==> src/rtl/ifu_pkg.sv <==
// Shared types and constants for the instruction fetch unit.
package ifu_pkg;

  typedef enum logic [1:0] {
    IFU_IDLE,
    IFU_RUN,
    IFU_HALT
  } ifu_state_t;

  localparam logic [31:0] IFU_HALT_WORD = 32'hFFFF_FFFF;
  localparam logic [31:0] IFU_RESET_PC  = 32'h0000_0000;
  localparam logic [31:0] IFU_PC_INC    = 32'd4;

endpackage

==> src/rtl/ifu_if.sv <==
// Instruction handshake between the fetch unit (master) and the CPU (slave).
interface ifu_if;

  logic        instr_valid;
  logic [31:0] instr;
  logic [31:0] instr_pc;
  logic        instr_ready;

  modport master (
    output instr_valid,
    output instr,
    output instr_pc,
    input  instr_ready
  );

  modport slave (
    input  instr_valid,
    input  instr,
    input  instr_pc,
    output instr_ready
  );

endinterface

==> src/rtl/ifu_imem.sv <==
// Instruction memory: 2**ADDR_W x 32, synchronous write, combinational read.
module ifu_imem #(
  parameter int unsigned ADDR_W = 6
) (
  input  logic              clk,
  input  logic              we,
  input  logic [ADDR_W-1:0] waddr,
  input  logic [31:0]       wdata,
  input  logic [ADDR_W-1:0] raddr,
  output logic [31:0]       rdata
);

  logic [31:0] mem [2**ADDR_W];

  always_ff @(posedge clk) begin
    if (we) mem[waddr] <= wdata;
  end

  assign rdata = mem[raddr];

endmodule

==> src/rtl/instr_fetch_unit.sv <==
// Fetch FSM, PC and registered instruction slot in front of ifu_imem.
// Optional handshake counter on fetch_count when IFU_PERF_CNT_EN is defined.
module instr_fetch_unit
  import ifu_pkg::*;
#(
  parameter int unsigned ADDR_W    = 6,
  parameter logic [31:0] RESET_PC  = IFU_RESET_PC,
  parameter logic [31:0] HALT_WORD = IFU_HALT_WORD
) (
  input  logic              clk,
  input  logic              reset,
  input  logic              load_valid,
  input  logic [ADDR_W-1:0] load_addr,
  input  logic [31:0]       load_data,
  input  logic              start,
  input  logic              redirect_valid,
  input  logic [31:0]       redirect_pc,
  ifu_if.master             ibus,
  output logic              halted,
  output logic              busy
`ifdef IFU_PERF_CNT_EN
  ,
  output logic [31:0]       fetch_count
`endif
);

  ifu_state_t  state;
  logic [31:0] pc;
  logic [31:0] word;
  logic [31:0] instr_q;
  logic [31:0] instr_pc_q;
  logic        valid_q;
  logic        slot_free;
  logic        handshake;
  logic        out_of_range;
  logic        mem_we;

  assign handshake    = valid_q & ibus.instr_ready;
  assign slot_free    = ~valid_q | ibus.instr_ready;
  // Any PC bit above the word index means the fetch lies past the last word.
  assign out_of_range = |pc[31:ADDR_W+2];
  assign mem_we       = load_valid & (state != IFU_RUN);

  ifu_imem #(.ADDR_W(ADDR_W)) u_imem (
    .clk   (clk),
    .we    (mem_we),
    .waddr (load_addr),
    .wdata (load_data),
    .raddr (pc[ADDR_W+1:2]),
    .rdata (word)
  );

  always_ff @(posedge clk or posedge reset) begin
    if (reset) begin
      state      <= IFU_IDLE;
      pc         <= RESET_PC;
      valid_q    <= 1'b0;
      instr_q    <= '0;
      instr_pc_q <= '0;
      halted     <= 1'b0;
      busy       <= 1'b0;
    end else begin
      case (state)
        IFU_IDLE, IFU_HALT: begin
          if (start) begin
            state  <= IFU_RUN;
            pc     <= RESET_PC;
            halted <= 1'b0;
            busy   <= 1'b1;
          end
        end
        IFU_RUN: begin
          // A redirect wins over fetch; an accepted word this cycle is already consumed.
          if (redirect_valid) begin
            pc      <= redirect_pc & ~32'd3;
            valid_q <= 1'b0;
          end else if (slot_free) begin
            if (word == HALT_WORD || out_of_range) begin
              state   <= IFU_HALT;
              valid_q <= 1'b0;
              halted  <= 1'b1;
              busy    <= 1'b0;
            end else begin
              instr_q    <= word;
              instr_pc_q <= pc;
              valid_q    <= 1'b1;
              pc         <= pc + IFU_PC_INC;
            end
          end
        end
        default: state <= IFU_IDLE;
      endcase
    end
  end

  assign ibus.instr_valid = valid_q;
  assign ibus.instr       = instr_q;
  assign ibus.instr_pc    = instr_pc_q;

`ifdef IFU_PERF_CNT_EN
  logic [31:0] count_q;

  always_ff @(posedge clk or posedge reset) begin
    if (reset) begin
      count_q <= '0;
    end else if (state != IFU_RUN && start) begin
      count_q <= '0;
    end else if (handshake && count_q != '1) begin
      count_q <= count_q + 32'd1;
    end
  end

  assign fetch_count = count_q;
`else
  logic unused_handshake;
  assign unused_handshake = handshake;
`endif

endmodule
==> src/flat_wrapper.sv <==
// flat-port wrapper written by rule: the top's interface ports become plain ports
module instr_fetch_unit_flat import ifu_pkg::*;
#(
  parameter int unsigned ADDR_W    = 6,
  parameter logic [31:0] RESET_PC  = IFU_RESET_PC,
  parameter logic [31:0] HALT_WORD = IFU_HALT_WORD
)
  (clk, reset, load_valid, load_addr, load_data, start, redirect_valid, redirect_pc, halted, busy, ibus_instr_valid, ibus_instr, ibus_instr_pc, ibus_instr_ready);
  ifu_if ibus_i ();
  input  logic clk;
  input  logic reset;
  input  logic load_valid;
  input  logic [ADDR_W-1:0] load_addr;
  input  logic [31:0] load_data;
  input  logic start;
  input  logic redirect_valid;
  input  logic [31:0] redirect_pc;
  output logic halted;
  output logic busy;
  output wire logic [$bits(ibus_i.instr_valid)-1:0] ibus_instr_valid;
  output wire logic [$bits(ibus_i.instr)-1:0] ibus_instr;
  output wire logic [$bits(ibus_i.instr_pc)-1:0] ibus_instr_pc;
  input wire logic [$bits(ibus_i.instr_ready)-1:0] ibus_instr_ready;
  assign ibus_instr_valid = ibus_i.instr_valid;
  assign ibus_instr = ibus_i.instr;
  assign ibus_instr_pc = ibus_i.instr_pc;
  assign ibus_i.instr_ready = ibus_instr_ready;
  instr_fetch_unit #(.ADDR_W(ADDR_W), .RESET_PC(RESET_PC), .HALT_WORD(HALT_WORD)) u_core (.clk(clk), .reset(reset), .load_valid(load_valid), .load_addr(load_addr), .load_data(load_data), .start(start), .redirect_valid(redirect_valid), .redirect_pc(redirect_pc), .ibus(ibus_i), .halted(halted), .busy(busy));
endmodule
==> config.mk <==
export PLATFORM = asap7
export DESIGN_NAME = instr_fetch_unit_flat
export DESIGN_NICKNAME = d
export VERILOG_FILES = /design/src/rtl/ifu_pkg.sv /design/src/rtl/ifu_if.sv /design/src/rtl/ifu_imem.sv /design/src/rtl/instr_fetch_unit.sv /design/src/flat_wrapper.sv
export SDC_FILE = /design/constraint.sdc
export NUM_CORES = 2
export LEC_CHECK = 0
export BUFFER_PORTS_ARGS = -buffer_cell BUFx4_ASAP7_75t_R
export CORE_UTILIZATION = 55
export CORNER = TC
export DETAILED_ROUTE_END_ITERATION = 6
export PLACE_DENSITY = 0.73
export SLEW_MARGIN = 20
export SYNTH_ARGS = -nofsm -noshare
export SYNTH_HDL_FRONTEND = slang
export SYNTH_SLANG_ARGS = --single-unit
==> constraint.sdc <==
# times in ps, capacitances in fF
create_clock -name clk -period 990 [get_ports clk]
set_input_delay 198 -clock clk [delete_from_list [all_inputs] [get_ports clk]]
set_output_delay 198 -clock clk [all_outputs]
set_load 5 [all_outputs]
# [Word level (Yosys, flattened, before mapping)]
# Memory sizes are Yosys's and may differ from the RTL's.
# Index checks and enable logic that the tools add are counted.
# Widths: inputs -> output; s select.
[classes] add_sub_neg=1 eq_ne=10 n_mux=25 bitwise=5 reduce_logical=11
[ops] op="$mux 32" count=4
[ops] op="$pmux 32 s2" count=1
[ops] op="$add 32x3->32 const B" count=1
[ops] op="$eq 32x32->1 const B" count=1
[ops] op="$reduce_or 24->1" count=1
[ops] op="$mux 1" count=13
[ops] op="$reduce_and 4->1" count=3
[ops] op="$mux 2" count=4
[ops] op="$ne 2x1->1 const B" count=3
[ops] op="$reduce_and 5->1" count=1
[ops] op="$ne 2x2->1 const B" count=2
[ops] op="$pmux 1 s2" count=2
[ops] op="$pmux 2 s2" count=1
[ops] op="$reduce_bool 2->1" count=2
[ops] op="$ne 3x2->1 const B" count=1
[ops] op="$ne 3x3->1 const B" count=1
[ops] op="$not 1->1" count=3
[ops] op="$eq 2x1->1 const B" count=1
[ops] op="$eq 2x2->1 const B" count=1
[ops] op="$logic_not 2->1" count=1
[ops] op="$reduce_and 2->1" count=1
[ops] op="$reduce_or 2->1" count=1
[ops] op="$and 1x1->1" count=1
[ops] op="$logic_or 1x1->1" count=1
[ops] op="$or 1x1->1" count=1
[word_totals] ff_bits=101 mem_bits_rw=2048 inputBits=76 output_inout_bits=67 elab_cells=60 memories=1
[mem_list] name="u_core.u_imem.mem" words=64 width=32 rd=1 rd_clocked_by_memory_dff=0 write_ports=1 line_no="ifu_imem.sv:13" text="logic [31:0] mem [2**ADDR_W];"

# [Logic depth before layout (Yosys ltp)]
# An unclocked memory read counts as a cell.
[logic_depth] word_depth=7 depth_mapped=17 ltp_nobuf=11

# [By module]
# Synthesis repeated with hierarchy kept, for this count alone.
[unflattened] cells_unflattened=11158 hier_area_um2=1423.081
[modules_own_cells] module="ifu_imem" instances=1 cells_each=10687 area_per_inst_um2=1355.430 seq_area_each_um2=597.197
[modules_own_cells] module="instr_fetch_unit" instances=1 cells_each=471 area_per_inst_um2=67.651 seq_area_each_um2=36.771

# [Worst setup path before layout]
# No wires, ideal clock.
[synth_path] path_kind="register to register" startpoint="reg u_core.pc[2]" endpoint="reg u_core.pc[30]" setup_ps=22.8 arrival_ps=528.8 t_required_ps=967.2 setup_slack_ps=438.4 stages_incl_launch_ff=17 n_path_buf=5 synth_period_minus_slack_ps=551.6 path_cell_list="DFFASRHQNx1 -> BUFx6f -> BUFx12f -> BUFx12f -> BUFx4f -> BUFx6f -> OR5x1 -> OR3x1 -> OR5x1 -> OR3x1 -> OR4x1 -> OR3x1 -> OR3x1 -> OR4x1 -> AOI21x1 -> AOI21x1 -> AOI21x1"
[synth_between] elab_chain_cells=5 word_cells_on_any_way=10 cone_classes="add/sub: 1; eq/ne: 2; mux: 4; reduce/logical: 2; memory: 1"
[synth_rtl] item="from (decl)" line_no="instr_fetch_unit.sv:28" text="logic [31:0] pc;"
[synth_rtl] item="from (signal assigned)" line_no="instr_fetch_unit.sv:75" text="pc <= redirect_pc & ~32'd3;"
[synth_rtl] item="from (signal assigned)" line_no="instr_fetch_unit.sv:87" text="pc <= pc + IFU_PC_INC;"
[synth_rtl] item="$mem_v2 64x32 / $add 32x3->32 (equally long branches)"
[synth_rtl] item="$eq 32x32->1 / $mux 32 (equally long branches)" line_no="instr_fetch_unit.sv:78" text="if (word == HALT_WORD || out_of_range) begin"
[synth_rtl] item="$logic_or 1x1->1 / $mux 32 (equally long branches)" line_no="instr_fetch_unit.sv:78, instr_fetch_unit.sv:77"
[synth_rtl] item="$ne 3x3->1 (no source line) / $mux 32 (equally long branches)"
[synth_rtl] item="$reduce_and 4->1 (no source line) / $pmux 32 s2 (equally long branches)"
# Parallel ways exist; a longest one is shown, timed or not. The select of a mux whose other input is x is not followed.
# A chain may end at the register's enable or synchronous reset.

# [Worst setup path after layout]
[layout_path] startpoint="reg u_core.pc[3]" endpoint="reg u_core.instr_q[15] (netlist: u_core.ibus.instr[15])"
[layout_between] elab_chain_cells=5
[layout_rtl] item="$mem_v2 64x32 *"
[layout_rtl] item="$eq 32x32->1" line_no="instr_fetch_unit.sv:78"
[layout_rtl] item="$logic_or 1x1->1" line_no="instr_fetch_unit.sv:78"
[layout_rtl] item="$not 1->1 (no source line)"
[layout_rtl] item="$reduce_and 4->1 (no source line)"
[layout_rtl] item="to (signal assigned)" line_no="instr_fetch_unit.sv:84" text="instr_q <= word;"
[layout_rtl] item="to (decl)" line_no="instr_fetch_unit.sv:30" text="logic [31:0] instr_q;"
# Mark *: on every way between the ends. The rest lies on a longest branch, timed or not.

==> run metrics <==
unrepaired setup endpoints after global routing=false; wire per inst=2.900 um; static leakage power=1272 nW; Slew Limit Headroom=-0.09154; power per cell area=7335 nW/um2; final worst-path cycle share=0.8810; post-layout net count=10759; maximum clock frequency=1.147 GHz; Synth warnings=1; Global Route Usage Sum=0.1366; total routed wirelength=32890 um; hold buffer count at cts=0; violated checks=max-slew violations; commonest non-fill, non-tap cell in the layout=AO21x1; initial core utilization=0.5527; total via count in the routed design=95382; Area Overhead vs Synth=3.089%; number of max-cap violations=0; transition time of the tightest slew-check pin=349.3 ps; status=finished with violations; worst endpoint data arrival time=968 ps; die area=2802 um2; H-tree level count=3; Remaining Overflow, GRT=0; number of remaining DRC errors=0; fraction of layout instances using a drive strength above 1=0.1659; CORE AREA=2582 um2; Main synth FF type=DFFHQNx1; fin worst setup slack=117.8 ps; first-pass GRT wire length=48400 um; Setup-failing EPs final=0; clock root buffer=BUFx16f; routability cong.=0.5809; n_diodes=0; Reg clk slew, reported paths=17 ps; count of standard-cell rows=188; via-per-instance ratio=8.411; Chip Height=52.94 um; clock period minus final worst setup slack=872.2 ps; Crit Path Class=register to register; sort of element at the start of the critical path=register; post-detailed-route count of antenna-violating nets=0; share of the yosys chip area belonging to registers=0.4442; synthesized area=1427 um2; number of buffers on the longest clock path=3; fraction of registers with async set/reset=0.04522; worst voltage drop across the vdd grid=0.002570 V; total I/O pin count=143; TritonCTS clock tree=built; total setup buffers inserted after CTS=0; vias in the first global route=84214; maximum number of pins on one net before global-route repair=156; Worst Hold Class=register to register; CTS buffer count=111; highest-count cells in the layout ignoring fill and taps=AO21x1 (2635), NOR2x1 (2112), DFFHQNx1 (2048); number of detailed-route iterations in the first pass=7; worst setup timing slack at the placement stage=187.4 ps; data required time at the worst endpoint=1086 ps; cell count after synthesis=11238; Max Fanout on Critical Path=58; flip-flop and latch count after synthesis=2145; number of resized instances in the post-cts repair step=0; hold violation total from the final report=0; violation count after the first detailed-route iteration=2323; Mean Syn Cell Area=0.1270 um2; number of buffers added on ports=138; count of unique library cells instantiated by Yosys=37; horizontal extent of the die=52.94 um; clock network latency to the later pin of the worst-skew pair=116 ps; Post-DP HPWL=18730 um; clk sinks=2145; Pins Over Slew Limit=43; sort of element at the end of the critical path=register; final sum of negative setup slack=0 ps; clock skew=16.41 ps
==> per-layer routing <==
layer,track usage,wire (um)
M2,0.3314,12140
M3,0.2848,15910
M4,0.03088,4291
M5,0.01737,541
M6,0,15
M7,0,0
==> logic make-up (layout without fill, tap and decap cells) <==
family / count (synthesis) / in the layout / share of synthesized area
compound gates: 3759 / 3759 / 0.2579
simple gates: 3605 / 3605 / 0.2217
flops: 2145 / 2145 / 0.4442
buf+inv: 1727 / 1166 / 0.07611
other cells: 2 / 99 / 0.00006130
==> cells in the mapped netlist, drive strengths merged (21+ instances only) <==
cell type | instances | area share
DFFASRHQN | 97 | 0.026
OR3 | 183 | 0.011
OA211 | 540 | 0.044
AND3 | 147 | 0.0090
OA21 | 116 | 0.0083
BUF | 1091 | 0.057
AO222 | 32 | 0.0039
OAI22 | 29 | 0.0030
AO32 | 21 | 0.0017
AO21 | 2635 | 0.16
INV | 636 | 0.019
AND2 | 436 | 0.027
NAND2 | 574 | 0.035
OAI21 | 153 | 0.013
NOR2 | 2112 | 0.13
AOI21 | 23 | 0.0019
OR2 | 111 | 0.0068
AOI22 | 53 | 0.0054
AO221 | 38 | 0.0039
AO22 | 90 | 0.0083
DFFHQN | 2048 | 0.42
==> worst paths after layout <==
path | startpoint | endpoint | slack (ps) | cells after the start
min in group asynchronous | reset | u_core.ibus.instr_pc[17] | 106 | 2
max | u_core.pc[3] | u_core.ibus.instr[15] | 118 | 16
max in group asynchronous | reset | u_core.ibus.instr[18] | 740 | 3
max reg2reg | u_core.pc[3] | u_core.ibus.instr[15] | 118 | 16
min reg2reg | u_core.ibus.instr[0] | u_core.ibus.instr[0] | 59 | 1
min | u_core.ibus.instr[0] | u_core.ibus.instr[0] | 59 | 1
==> state kept, by name, summed over array words and instances, names as in the netlist <==
signal                   count
u_core.pc                   30
u_core.ibus.instr           32
u_core.ibus.instr_pc        30
u_core.halted                1
u_core.state                 2
u_core.u_imem.mem         2048
u_core.ibus.instr_valid      1
u_core.busy                  1
==> power breakdown <==
part,internal (W),switching [W]
Sequential,0.00396,0.000600
Clock,0.00140,0.000923
Combinational,0.00208,0.00183
==> area by class of cell <==
| type | count | area (um2) |
|---|---|---|
| multi-input cells | 7364 | 684.4 |
| well taps | 566 | 16.50 |
| clock inverters | 34 | 3.718 |
| fillers | 12380 | 1111 |
| clock buffers | 170 | 61.22 |
| tie cells | 99 | 4.330 |
| repair buffers | 326 | 39.05 |
| inverters | 636 | 27.96 |
| flip-flops and latches | 2145 | 634.0 |
==> worst max-delay path, cell delays in order (launching register included) <==
cell and delay [ps]:
DFFASRHQNx1 72, BUFx3 41, INVx4 20, BUFx10 33, BUFx24 38, BUFx24 39, OA211x2 84, OR3x1 30
AND3x1 19, OA33x2 46, AOI221x1 52, OR5x1 39, OR4x1 52, AND3x1 41, BUFx10 30, AND4x1 67
AOI21x1 16
==> through the flow <==
| stage | util | hold WS [ps] | cells | instance area (um2) | total power, W |
|---|---|---|---|---|---|
| floorplan | - | 55.11 | 11335 | 1431 | 0.008031 |
| global placement | 0.5432 | 57.28 | 11121 | 1402 | 0.008445 |
| detailed placement | 0.5433 | 57.89 | 11124 | 1403 | 0.008500 |
| CTS | 0.5685 | 58.99 | 11328 | 1468 | 0.01076 |
| global route | 0.5698 | 60.73 | 11340 | 1471 | 0.01107 |
| finish | 0.5698 | 59.21 | 11340 | 1471 | 0.01079 |
No activity file was read; power rests on OpenSTA's default activity.
